**src/rtl/dram_cycle_sequencer.sv**
```systemverilog
// VG8020 main-RAM DRAM sequencer: turns synchronised Z80 bus strobes into
// registered nRAS / address-mux / nCAS / nWE timing, plus RAS-only refresh.
module dram_cycle_sequencer #(
  parameter int RAS_TO_MUX = 1,
  parameter int MUX_TO_CAS = 1,
  parameter int REF_MIN    = 2,
  parameter int PRECHARGE  = 2
) (
  input  logic clk,
  input  logic nreset,
  input  logic nmreqd,
  input  logic nrdd,
  input  logic nwrd,
  input  logic nrfshd,
  input  logic ram_sel,
  output logic nras,
  output logic mux,
  output logic ncas,
  output logic nwe,
  output logic busy
);

  localparam int MAX_A = (RAS_TO_MUX > MUX_TO_CAS) ? RAS_TO_MUX : MUX_TO_CAS;
  localparam int MAX_B = (REF_MIN > PRECHARGE) ? REF_MIN : PRECHARGE;
  localparam int MAX_P = (MAX_A > MAX_B) ? MAX_A : MAX_B;
  localparam int CW    = $clog2(MAX_P + 1);

  localparam logic [CW-1:0] RTM_LAST = CW'(RAS_TO_MUX - 1);
  localparam logic [CW-1:0] MTC_LAST = CW'(MUX_TO_CAS - 1);
  localparam logic [CW-1:0] REF_LAST = CW'(REF_MIN - 1);
  localparam logic [CW-1:0] PRE_LAST = CW'(PRECHARGE - 1);

  typedef enum logic [2:0] {
    IDLE,
    ROW,
    COL,
    CAS,
    REFRESH,
    PRECHG
  } state_t;

  state_t        state, state_nx;
  logic [CW-1:0] cnt, cnt_nx;
  logic          armed, armed_nx;
  logic          wr_cyc, wr_cyc_nx;
  logic          go_idle;
  logic          can_start;
  logic          nras_nx, mux_nx, ncas_nx, nwe_nx, busy_nx;

  assign can_start = armed && !nmreqd;

  // Next-state logic; the pin values are decoded from the next state so they
  // leave the flops on the same edge as the state change.
  always_comb begin
    state_nx  = state;
    cnt_nx    = cnt;
    wr_cyc_nx = wr_cyc;
    armed_nx  = nmreqd ? 1'b1 : armed;
    go_idle   = 1'b0;

    case (state)
      IDLE: go_idle = 1'b1;
      ROW: begin
        if (nmreqd) begin
          state_nx = PRECHG;
          cnt_nx   = '0;
        end else if (cnt == RTM_LAST) begin
          state_nx = COL;
          cnt_nx   = '0;
        end else begin
          cnt_nx = cnt + CW'(1);
        end
      end
      COL: begin
        if (nmreqd) begin
          state_nx = PRECHG;
          cnt_nx   = '0;
        end else if (cnt != MTC_LAST) begin
          cnt_nx = cnt + CW'(1);
        end else if (!nrdd) begin
          state_nx  = CAS;
          wr_cyc_nx = 1'b0;
        end else if (!nwrd) begin
          state_nx  = CAS;
          wr_cyc_nx = 1'b1;
        end
      end
      CAS: begin
        if (nmreqd) begin
          state_nx = PRECHG;
          cnt_nx   = '0;
        end
      end
      REFRESH: begin
        if (cnt != REF_LAST) begin
          cnt_nx = cnt + CW'(1);
        end else if (nmreqd) begin
          state_nx = PRECHG;
          cnt_nx   = '0;
        end
      end
      PRECHG: begin
        if (cnt == PRE_LAST) go_idle = 1'b1;
        else cnt_nx = cnt + CW'(1);
      end
      default: state_nx = IDLE;
    endcase

    // A request held over from precharge starts on the IDLE-entry edge itself.
    if (go_idle) begin
      state_nx = IDLE;
      cnt_nx   = '0;
      if (can_start && !nrfshd) begin
        state_nx = REFRESH;
        armed_nx = 1'b0;
      end else if (can_start && ram_sel) begin
        state_nx = ROW;
        armed_nx = 1'b0;
      end
    end

    nras_nx = !(state_nx inside {ROW, COL, CAS, REFRESH});
    mux_nx  = state_nx inside {COL, CAS};
    ncas_nx = (state_nx != CAS);
    nwe_nx  = !((state_nx == CAS) && wr_cyc_nx);
    busy_nx = (state_nx != IDLE);
  end

  always_ff @(posedge clk or negedge nreset) begin
    if (!nreset) begin
      state  <= IDLE;
      cnt    <= '0;
      armed  <= 1'b1;
      wr_cyc <= 1'b0;
      nras   <= 1'b1;
      mux    <= 1'b0;
      ncas   <= 1'b1;
      nwe    <= 1'b1;
      busy   <= 1'b0;
    end else begin
      state  <= state_nx;
      cnt    <= cnt_nx;
      armed  <= armed_nx;
      wr_cyc <= wr_cyc_nx;
      nras   <= nras_nx;
      mux    <= mux_nx;
      ncas   <= ncas_nx;
      nwe    <= nwe_nx;
      busy   <= busy_nx;
    end
  end

endmodule

```
**config.mk**
```make
export PLATFORM = asap7
export DESIGN_NAME = dram_cycle_sequencer
export DESIGN_NICKNAME = d
export VERILOG_FILES = /design/src/rtl/dram_cycle_sequencer.sv
export SDC_FILE = /design/constraint.sdc
export NUM_CORES = 1
export LEC_CHECK = 0
export ABC_CLOCK_PERIOD_IN_PS = 190
export BUFFER_PORTS_ARGS = -buffer_cell BUFx2_ASAP7_75t_R
export CAP_MARGIN = 20
export CORE_UTILIZATION = 30
export CORNER = BC
export DETAILED_ROUTE_END_ITERATION = 10
export SLEW_MARGIN = 0
export SYNTH_ARGS = -nofsm -noshare
export SYNTH_HDL_FRONTEND = slang
export SYNTH_SLANG_ARGS = --single-unit
```
**constraint.sdc**
```tcl
# times in ps, capacitances in fF
create_clock -name clk -period 190 [get_ports clk]
set_input_delay 9.5 -clock clk [delete_from_list [all_inputs] [get_ports clk]]
set_output_delay 9.5 -clock clk [all_outputs]
set_load 5 [all_outputs]
```
After elaboration in Yosys (flattened, before gate mapping)
Index checks and enable logic that the tools add are counted.
W data, S select, Z words.
{"block": "word_totals", "regBits": 12, "latchBits": 0, "mem_bits_rw": 0, "romBits": 0, "inputBits": 7, "word_cells": 73, "mem_count": 0}
{"block": "classes", "addsub": 1, "mul": 0, "div": 0, "n_lt_le_gt_ge": 0, "n_eq_ne": 14, "n_shift": 0, "n_mux": 32, "bitwise_logic": 0, "reduce_logical": 17}
{"cell": "$mux W3", "n": 10}
{"cell": "$mux W2", "n": 8}
{"cell": "$pmux W3 S5", "n": 1}
{"cell": "$eq A3 B2 Y1 const B", "n": 4}
{"cell": "$mux W1", "n": 11}
{"cell": "$pmux W2 S5", "n": 1}
{"cell": "$eq A3 B3 Y1 const B", "n": 3}
{"cell": "$eq A3 B1 Y1 const B", "n": 2}
{"cell": "$reduce_bool A6 Y1", "n": 1}
{"cell": "$logic_and A1 B1 Y1", "n": 4}
{"cell": "$logic_not A1 Y1", "n": 4}
{"cell": "$ne A4 B4 Y1 const B", "n": 1}
{"cell": "$reduce_bool A2 Y1", "n": 2}
{"cell": "$reduce_bool A4 Y1", "n": 1}
{"cell": "$logic_not A3 Y1", "n": 1}
{"cell": "$ne A3 B2 Y1 const B", "n": 1}
{"cell": "$ne A3 B3 Y1 const B", "n": 1}
{"cell": "$reduce_and A3 Y1", "n": 1}
{"cell": "$reduce_bool A3 Y1", "n": 1}
{"cell": "$add A2 B1 Y2 const B", "n": 1}
{"cell": "$eq A2 B1 Y1 const B", "n": 1}
{"cell": "$logic_not A2 Y1", "n": 1}
{"cell": "$ne A2 B1 Y1 const B", "n": 1}
{"cell": "$pmux W1 S2", "n": 1}
{"cell": "$reduce_or A2 Y1", "n": 1}

Depth between registers and ports, before layout
Gate-level depths: netlist of run 1.
{"block": "depth", "ltp_word": 9, "mapped_depth": 7, "mapped_depth_nobuf": 5}

Worst setup path before layout of run 1
Ideal clock, no wire load.
{"block": "synth_timing", "path_type": "reg2reg", "startpoint": "register cnt[1]", "endpoint": "register nwe", "setup_time_ps": 15.2, "t_arrival_ps": 165.5, "slack_ps": 9.2, "stages_incl_launch_ff": 7, "n_path_buf": 1, "synth_period_minus_slack_ps": 180.8, "path_cell_list": "DFFASRHQNx1 -> INVx1 -> OR4x1 -> AO21x2 -> OA22x2 -> BUFx6f -> NAND3x2"}
{"block": "synth_via", "elab_chain_len": 8, "word_cells_on_any_way": 19, "classes_between": "eq/ne (3); mux (12); reduce/logical (4)"}
{"item": "from (decl)", "line_no": "43", "text": "logic [CW-1:0] cnt, cnt_nx;"}
{"item": "from (signal assigned)", "line_no": "142", "text": "cnt <= cnt_nx;"}
{"item": "$logic_not A2 Y1 / $reduce_bool A2 Y1 (equally long branches)", "line_no": "67, 78"}
{"item": "$mux W3 (on tied branches)", "line_no": "67, 78"}
{"item": "$mux W3 (on tied branches)", "line_no": "64, 75"}
{"item": "$pmux W3 S5", "line_no": "61", "text": "case (state)"}
{"item": "$mux W3 *", "line_no": "110", "text": "if (go_idle) begin"}
{"item": "named net state_nx[0]", "line_no": "42", "text": "state_t state, state_nx;"}
{"item": "$eq A3 B2 Y1 *", "line_no": "125", "text": "nwe_nx = !((state_nx == CAS) && wr_cyc_nx);"}
{"item": "$logic_and A1 B1 Y1 *", "line_no": "125"}
{"item": "$logic_not A1 Y1 *", "line_no": "125"}
{"item": "named net nwe_nx", "line_no": "48", "text": "logic nras_nx, mux_nx, ncas_nx, nwe_nx, busy_nx;"}
{"item": "to (signal assigned)", "line_no": "148", "text": "nwe <= nwe_nx;"}
{"item": "to (decl)", "line_no": "19", "text": "output logic nwe,"}
The timed path passes the listed nets; every way through them passes the cells marked *.
A chain may end at the register's enable or synchronous reset.

Final worst setup path of run 1
{"block": "layout_timing", "startpoint": "register cnt[1]", "endpoint": "register nwe"}
{"block": "layout_via", "elab_chain_len": 8, "word_cells_on_any_way": 19, "classes_between": "eq/ne (3); mux (12); reduce/logical (4)"}
{"item": "$logic_not A2 Y1 / $reduce_bool A2 Y1 (equally long branches)", "line_no": "67, 78"}
{"item": "$mux W3 (on tied branches)", "line_no": "67, 78"}
{"item": "$mux W3 (on tied branches)", "line_no": "64, 75"}
{"item": "$pmux W3 S5", "line_no": "61"}
{"item": "$mux W3", "line_no": "110"}
{"item": "$eq A3 B2 Y1", "line_no": "125"}
{"item": "$logic_and A1 B1 Y1 *", "line_no": "125"}
{"item": "$logic_not A1 Y1 *", "line_no": "125"}
{"item": "named net nwe_nx", "line_no": "48"}
Marked as above.

==> out/qor.yml, run 1 <==
clock_tree:
  ctsResizeCount: 0
  cts.sinks: 11
  numCtsBuffers: 3
  cts_setup_buffers: 0
  cts_root_buf: "BUFx2"
  clkTransAtPathRegs_ps: 18
  clk_latency_ps: 30
  cts_hold_buf: 5
  clockBufferDepth: 2
  cts_tree: "built"
  htree_levels: 1
floorplanning:
  io_pins: 12
  core_area_um2: 33.37
  start_util: 0.3176
  die_y_um: 7.944
  die_area_um2: 63.11
  die_x_um: 7.944
  rows: 21
logic_synthesis:
  synth.distinct_cells: 31
  yosysWarningCount: 1
  synth_area_um2: 10.60
  synth.area.top_cells: "DFFASRHQNx1, INVx1, OR3x1, OR5x1, OA21x2"
  yosysSeqAreaShare: 0.3934
  syn_inst: 77
  synth_largest_area_cell: "DFFASRHQNx1"
  synth_top_area_frac: 0.3934
  ys_ff_latch: 11
  syn_area_per_cell_um2: 0.1377
critical_path:
  cp_max_fo: 4
  cp-end-kind: "flip-flop"
  cp.required_ps: 207
  cp-start-kind: "flip-flop"
  cpPeakStageDelay_ps: 53
  crit_arrival_ps: 199
  crit_type: "flip-flop to flip-flop"
  crit_chain: "INVx1, OR4x1, AO21x2, OA22x2, NAND3x2"
  slowest_stage: "DFFASRHQNx1"
drt:
  drt-total-wl_um: 205
  vias: 781
  first_iter_violations: 42
  ant_nets: 0
  drc: 0
  via_per_inst: 5.277
  post_drt_wl_per_cell_um: 1.385
  dr.pass1.iters: 3
timing:
  finalCriticalPeriod_ps: 181.7
  fmax_mhz: 5503
  relSlewSlack: 0.8452
  tightestPinTransition_ps: 49.54
  finalCritPeriodShare: 0.9564
  rsz0062_at_grt: "no"
  skew_ps: 1.976
  setup_viol: 0
  setup_tns_ps: 0
  hold_viol_final: 0
  drv_slew: 0
cells_and_area:
  drive_gt1_frac: 0.4057
  area_delta_synth_final_pct: 29.84
  fillerInstances: 167
  nets: 114
  stdcell_count: 148
  antenna_cells: 0
global_route:
  grt_max_degree: 13
  grt-ovfl-total: 0
  grt_pass1_vias: 744
  grt_use_total: 0.04472
  grt_pass1_wl_um: 346
place:
  numPortBuffers: 11
  hpwl_um: 155.7
  dp.cells: 139
  routabilityCongestion: 0.4654
status:
  status: "complete, no violations"
power_and_ir_drop:
  ir_drop_v: 0.01977
  leakagePower_nw: 6.818
  pwr_density_cell_nw_per_um2: 48380
min_path:
  hold_class: "input pin to async pin"
flow_run:
  drv_cap: 0
[synth_stat cells (all sizes together)]
master	n
AND2	3
AND3	3
AND4	2
AO21	5
AO221	1
AO32	2
AOI211	1
AOI22	1
BUF	6
DFFASRHQN	11
INV	14
MAJ	1
NAND2	3
NAND3	1
NOR2	2
OA21	3
OA211	1
OA22	2
OAI21	2
OR2	1
OR3	4
OR4	2
OR5	3
TIEHI	1
XNOR2	2
[cell type report]
type | instances | area, um2 | area share
Tap cell | 42 | 1.225 | 0.08898
Timing Repair Buffer | 21 | 1.662 | 0.1208
Sequential cell | 11 | 4.170 | 0.3030
Multi-Input combinational cell | 45 | 5.147 | 0.3739
Tie cell | 11 | 0.4811 | 0.03496
Inverter | 14 | 0.6269 | 0.04555
Clock buffer | 4 | 0.4520 | 0.03284
[worst paths after layout]
kind	slack, ps	end	start	cells past startpoint
max	8	nwe$_DFF_PN1_	cnt[1]$_DFFE_PN0P_	5
min	2	state[2]$_DFF_PN0_	nreset	3
max reg2reg	8	nwe$_DFF_PN1_	cnt[1]$_DFFE_PN0P_	5
min reg2reg	53	armed$_DFF_PN1_	armed$_DFF_PN1_	2
max in group asynchronous	161	ncas$_DFF_PN1_	nreset	3
min in group clk	5	armed$_DFF_PN1_	nrfshd	3
[metrics by stage]
step	setup slack (ps)	util	power [W]	hold slack [ps]	area, um2
after detailed placement	12.22	0.3879	0.0005717	13.83	12.95
after global placement	11.83	0.3879	0.0005677	13.63	12.95
after CTS	9.645	0.4124	0.0006677	3.093	13.76
after floorplan	9.240	-	0.0005423	-16.29	11.04
final	8.284	0.4124	0.0006659	2.096	13.76
after global routing	4.016	0.4124	0.0006886	2.817	13.76
[cell usage in the layout, fill, tap and decap left out, drive strengths merged]
cell and count:
AND2 3, AND3 3, AND4 2, AO21 5, AO221 1, AO32 2
AOI211 1, AOI22 1, BUF 25, DFFASRHQN 11, INV 14, MAJ 1
NAND2 3, NAND3 1, NOR2 2, OA21 3, OA211 1, OA22 2
OAI21 2, OR2 1, OR3 4, OR4 2, OR5 3, TIEHI 11
XNOR2 2
[worst max-delay path: cells and delay by family, from the launching register on]
family | cells | cell delay (ps)
buffers and inverters | 1 | 17
AO/OA/AOI/OAI | 2 | 51
AND/OR/NAND/NOR | 2 | 46
flip-flops | 1 | 53
[flip-flops by register name, summed over array words and instances (netlist names)]
| name | cells |
|---|---|
| busy | 1 |
| wr_cyc | 1 |
| ncas | 1 |
| nras | 1 |
| armed | 1 |
| state | 3 |
| cnt | 2 |
| nwe | 1 |
[per-layer routing]
layer  up-vias  track usage  routed length, um  part of all wire
M1         308            -                  -                 -
M6           0            0                  0                 0
M3          41      0.08193                 96              0.47
M2         425       0.1074                 84              0.41
M5           0      0.01062                  2            0.0098
M7           -            0                  0                 0
M4           7      0.01981                 23              0.11
[report_power, final]
group / internal [W] / switching (W)
clock: 0.0000565 / 0.0000329
sequential: 0.000143 / 0.0000355
combinational: 0.000193 / 0.000205
[logic make-up (layout without fill, tap and decap cells)]
| group | after synthesis | after routing | share of synthesized area |
|---|---|---|---|
| simple gates | 24 | 24 | 0.2421 |
| fa+ha+maj | 1 | 1 | 0.01238 |
| other cells | 1 | 11 | 0.004127 |
| xor+xnor | 2 | 2 | 0.03164 |
| flops | 11 | 11 | 0.3934 |
| buf+inv | 20 | 39 | 0.1169 |
| compound gates | 18 | 18 | 0.1994 |
Note: power is estimated with default switching activity, not from simulation.
==> run 2: changes to the inputs <==
--- a/config.mk
+++ b/config.mk
@@ -5,6 +5,7 @@
 export SDC_FILE = /design/constraint.sdc
 export NUM_CORES = 1
 export LEC_CHECK = 0
+export ABC_AREA = 1
 export ABC_CLOCK_PERIOD_IN_PS = 190
 export BUFFER_PORTS_ARGS = -buffer_cell BUFx2_ASAP7_75t_R
 export CAP_MARGIN = 20
==> out/qor.yml, run 2 <==
power_and_ir_drop:
  leakagePower_nw: 11.50
  pwr_density_cell_nw_per_um2: 45960
  ir_drop_v: 0.008199
  finalPower_w: 0.0008799
timing:
  fmax_mhz: 5415
  finalCritPeriodShare: 0.9720
  hold_viol_final: 0
  rsz0062_at_grt: "yes"
  setup_viol: 0
  tightestPinTransition_ps: 42.57
  relSlewSlack: 0.8670
  drv_slew: 0
  finalCriticalPeriod_ps: 184.7
  skew_ps: 2.321
  whs_ps: 1.893
critical_path:
  reg2reg_to: "nras$_DFF_PN1_"
  cp.required_ps: 210
  cp_max_fo: 4
  path_common_cell: "NAND2x2"
  crit_family: "simple AND/OR/NAND/NOR gates"
  cpPeakStageDelay_ps: 56
  r2r_cells: 9
  crit_chain: "NAND2x2, NOR2x2, INVx3, OAI21x1, NAND2x2, NAND2x2, INVx5, OAI21x1, NAND2x2"
  cp-end-kind: "flip-flop"
  crit_type: "flip-flop to flip-flop"
  rrSetupSlack_ps: 5
  slowest_stage: "DFFASRHQNx1"
  rr_startpoint: "state[0]$_DFF_PN0_"
  crit_arrival_ps: 204
  crit_buf_inv: 2
  cp-start-kind: "flip-flop"
logic_synthesis:
  ys_top_cells_by_count: "NAND2x1, NOR2x1, DFFASRHQNx1, OAI21x1, INVx1"
  synth_top_area_frac: 0.2782
  syn_area_per_cell_um2: 0.1270
  synthArstFlopShare: 1.000
  synth.area.top_cells: "DFFASRHQNx1, NAND2x1, NOR2x1, OAI21x1, NAND2x2"
  synth_largest_area_cell: "DFFASRHQNx1"
  ys_ff_latch: 11
  ys.flop_type: "DFFASRHQNx1"
  syn_inst: 118
  synth.most_common_cell: "NAND2x1"
  yosysSeqAreaShare: 0.2782
  synth.distinct_cells: 24
  synth_area_um2: 14.99
  yosysWarningCount: 1
global_route:
  grt_pass1_wl_um: 436
  grt_max_degree: 12
  grt-ovfl-total: 0
  grt_use_total: 0.04319
  grt_pass1_vias: 1023
cells_and_area:
  layout_commonest_cell: "NAND2x1"
  largest_reg_flops: 3
  top_register: "state"
  stdcell_count: 207
  area_delta_synth_final_pct: 27.73
  layout_common_cells: "NAND2x1, BUFx2, NOR2x1, BUFx3"
  top_regs: "state: 3 flops, cnt: 2 flops"
  utilization: 0.4040
  drive_gt1_frac: 0.3949
  antenna_cells: 0
  nets: 165
drt:
  dr.pass1.iters: 2
  via_per_inst: 4.937
  wl_m2_um: 99
  drt-total-wl_um: 261
  drc: 0
  ant_nets: 0
  wl_m4_um: 16
  vias: 1022
  post_drt_wl_per_cell_um: 1.261
  first_iter_violations: 5
  wl_m3_um: 137
clock_tree:
  htree_levels: 1
  clockBufferDepth: 2
  cts_tree: "built"
  numCtsBuffers: 3
  clk_latency_ps: 31
  cts_root_buf: "BUFx2"
  clkTransAtPathRegs_ps: 18
  cts.sinks: 11
floorplanning:
  start_util: 0.3163
  die_area_um2: 82.23
  die_x_um: 9.068
  core_area_um2: 47.39
  io_pins: 12
  die_y_um: 9.068
  rows: 25
min_path:
  hold_class: "input pin to flip-flop"
  hp-start: "ram_sel"
  hold_end: "armed$_DFF_PN1_"
  hold_path_depth: 3
place:
  hpwl_um: 221.3
  numPortBuffers: 11
  dp.cells: 193
  routabilityCongestion: 0.4863
status:
  status: "complete, no violations"
flow_run:
  drv_cap: 0
[run 2: stage by stage]
stage,setup TNS (ps),setup WS (ps),cell area [um2]
detailed placement,0,3.117,17.82
CTS,0,3.706,18.65
finish,0,5.327,19.14
floorplan,0,4.760,15.43
global route,-0.6504,-0.6504,19.14
global placement,0,5.140,17.82
[run 2: timing repair]
item / in CTS / in global routing
pin swaps: 0 / 3
cloned: 0 / 0
hold buffers: 4 / 0
hold endpoints to repair: 12 / 0
resized for setup: 0 / 1
setup buffers: 1 / 5
setup endpoints to repair: 2 / 3
[run 2: how the worst max path moves through the flow]
stage               depth (start not counted)            endpoint                from
global route                                9      nras$_DFF_PN1_  state[0]$_DFF_PN0_
floorplan                                   9  cnt[0]$_DFFE_PN0P_  state[2]$_DFF_PN0_
global placement                           10      nras$_DFF_PN1_  state[1]$_DFF_PN0_
detailed placement                          9  cnt[0]$_DFFE_PN0P_  state[2]$_DFF_PN0_
CTS                                         9      nras$_DFF_PN1_  state[0]$_DFF_PN0_
finish                                      9      nras$_DFF_PN1_  state[0]$_DFF_PN0_
[run 2: kinds of logic (layout without fill, tap and decap cells)]
| family | after synthesis | in the layout | synth area share |
|---|---|---|---|
| AO/OA/AOI/OAI | 24 | 24 | 0.1800 |
| buffers and inverters | 23 | 52 | 0.1235 |
| flip-flops | 11 | 11 | 0.2782 |
| other | 1 | 11 | 0.002918 |
| AND/OR/NAND/NOR | 59 | 59 | 0.4154 |
[run 2: layer usage]
layer,track usage,part of all wire,up-vias
M1,-,-,428
M2,0.08728,0.38,552
M3,0.09298,0.52,30
M4,0.01810,0.061,12
M5,0.009740,0.031,0
M6,0,0,0
M7,0,0,-
[run 2: worst min-delay path, delay by kind of cell]
family | cells | cell delay (ps)
compound gates | 2 | 25
buf+inv | 1 | 11
[run 2: layout make-up]
class	count	area (um2)
multi-input combinational	83	8.981
tap	50	1.458
clock buffer	4	0.4520
inverter	18	1.079
sequential	11	4.170
fill	251	28.24
timing repair buffer	30	2.522
tie	11	0.4811
[run 2: power by group]
| part | internal [W] | leakage [nW] | switching, W | total [W] |
|---|---|---|---|---|
| Clock | 0.0000565 | 0.359 | 0.0000332 | 0.0000897 |
| Combinational | 0.000240 | 9.82 | 0.000389 | 0.000629 |
| Sequential | 0.000133 | 1.32 | 0.0000281 | 0.000161 |
==> run 3: changes to the inputs <==
--- a/config.mk
+++ b/config.mk
@@ -9,9 +9,11 @@
 export ABC_CLOCK_PERIOD_IN_PS = 190
 export BUFFER_PORTS_ARGS = -buffer_cell BUFx2_ASAP7_75t_R
 export CAP_MARGIN = 20
+export CORE_ASPECT_RATIO = 1.2
 export CORE_UTILIZATION = 30
 export CORNER = BC
 export DETAILED_ROUTE_END_ITERATION = 10
+export PLACE_DENSITY = 0.53
 export SLEW_MARGIN = 0
 export SYNTH_ARGS = -nofsm -noshare
 export SYNTH_HDL_FRONTEND = slang
==> out/qor.yml, run 3 (same netlist as run 2, synthesis figures left out) <==
status:
  status: "complete, no violations"
timing:
  fin_ws_ps: 4.677
  fmax_mhz: 5396
  tightestPinTransition_ps: 42.74
  drv_slew: 0
  setup_viol: 0
  finalCritPeriodShare: 0.9754
  rsz0062_at_grt: "yes"
  finalCriticalPeriod_ps: 185.3
  skew_ps: 1.884
  relSlewSlack: 0.8664
  hold_viol_final: 0
drt:
  via_per_inst: 4.884
  drc: 0
  post_drt_wl_per_cell_um: 1.270
  wl_m3_um: 157
  dr.pass1.iters: 2
  ant_nets: 0
  first_iter_violations: 11
  wl_m4_um: 10
  drt-total-wl_um: 273
  vias: 1050
  wl_m2_um: 91
power_and_ir_drop:
  ir_drop_v: 0.005630
  finalPower_w: 0.0009047
  leakagePower_nw: 11.33
  pwr_density_cell_nw_per_um2: 46730
floorplanning:
  rows: 28
  die_area_um2: 82.34
  io_pins: 12
  core_area_um2: 48.58
  start_util: 0.3085
  die_x_um: 8.452
  die_y_um: 9.742
critical_path:
  slowest_stage: "DFFASRHQNx1"
  cp_max_fo: 5
  cp-end-kind: "flip-flop"
  crit_arrival_ps: 204
  startpoint: "state[1]$_DFF_PN0_"
  reg2reg_to: "nras$_DFF_PN1_"
  r2r_cells: 10
  cpPeakStageDelay_ps: 44
  crit_chain: "BUFx6f, NAND2x2, NOR2x2, INVx3, OAI21x1, NAND2x2, NAND2x2, INVx5, OAI21x1, NAND2x2"
  rrSetupSlack_ps: 5
  crit_type: "flip-flop to flip-flop"
  cp-start-kind: "flip-flop"
  path_common_cell: "NAND2x2"
  rr_startpoint: "state[1]$_DFF_PN0_"
  cp.required_ps: 208
place:
  place_worst_setup_slack_ps: 2.477
  numPortBuffers: 11
  hpwl_um: 220.5
  routabilityCongestion: 0.4908
clock_tree:
  clockBufferDepth: 2
  ctsResizeCount: 0
  cts_tree: "built"
  clk_latency_ps: 31
  cts.sinks: 11
  numCtsBuffers: 3
  clkTransAtPathRegs_ps: 18
  cts_root_buf: "BUFx2"
  htree_levels: 1
cells_and_area:
  layout_commonest_cell: "NAND2x1"
  antenna_cells: 0
  largest_reg_flops: 3
  layout_common_cells: "NAND2x1, BUFx2, NOR2x1, BUFx3"
  top_regs: "state: 3 flops, cnt: 2 flops"
  area_delta_synth_final_pct: 29.18
  top_register: "state"
  drive_gt1_frac: 0.3962
  nets: 167
global_route:
  grt_use_total: 0.04353
  grt_pass1_wl_um: 445
  grt_max_degree: 12
  grt-ovfl-total: 0
  grt_pass1_vias: 1025
min_path:
  hold_class: "input pin to async pin"
flow_run:
  drv_cap: 0
run 3: where the power goes:
part           leakage (nW)  switching [W]  internal (W)
logic                  9.65       0.000390      0.000259
clock network         0.359      0.0000349     0.0000566
registers              1.32      0.0000318      0.000133
run 3: critical path: cells and delay by family, from the launching register on:
kind	cells	cell delay, ps
buffers and inverters	3	35
DFF	1	44
AOI/OAI and AO/OA	2	26
and+or+nand+nor	5	63
run 3: repair_timing:
item,in CTS,in global routing
setup buffers,0,8
hold buffers,4,1
hold endpoints to repair,12,1
endpoints found under the setup margin,0,3
run 3: area by class of cell:
| class | count | area (um2) |
|---|---|---|
| repair buffers | 32 | 2.624 |
| flip-flops and latches | 11 | 4.170 |
| tie cells | 11 | 0.4811 |
| multi-input cells | 83 | 8.923 |
| clock buffers | 4 | 0.4520 |
| well taps | 56 | 1.633 |
| fillers | 260 | 29.22 |
| inverters | 18 | 1.079 |
run 3: routing by layer:
layer  GRT usage  share of wire  up-vias
M7             0              0        -
M6             0              0        0
M5       0.02201          0.044        0
M4      0.008342          0.037       13
M3       0.09217           0.58       29
M2       0.08792           0.33      576
M1             -              -      432
run 3: worst max path at each step:
stage / endpoint / slack [ps] / cells past startpoint
6_report: nras$_DFF_PN1_ / 5 / 10
5_1_grt: cnt[0]$_DFFE_PN0P_ / -1 / 9
4_1_cts: nras$_DFF_PN1_ / 0.03 / 9
3_5_place_dp: nras$_DFF_PN1_ / 2 / 9
3_3_place_gp: nras$_DFF_PN1_ / 4 / 9
2_1_floorplan: cnt[0]$_DFFE_PN0P_ / 5 / 9
run 3: stage by stage:
stage,instances,TNS [ps],utilization,hold WS [ps],area (um2)
2_1_floorplan,128,0,-,-16.29,15.43
3_3_place_gp,198,0,0.3673,14.07,17.85
3_5_place_dp,198,0,0.3673,13.99,17.85
4_1_cts,206,0,0.3827,0.1890,18.59
5_1_grt,215,-1.998,0.3986,2.279,19.36
6_report,215,0,0.3986,1.331,19.36
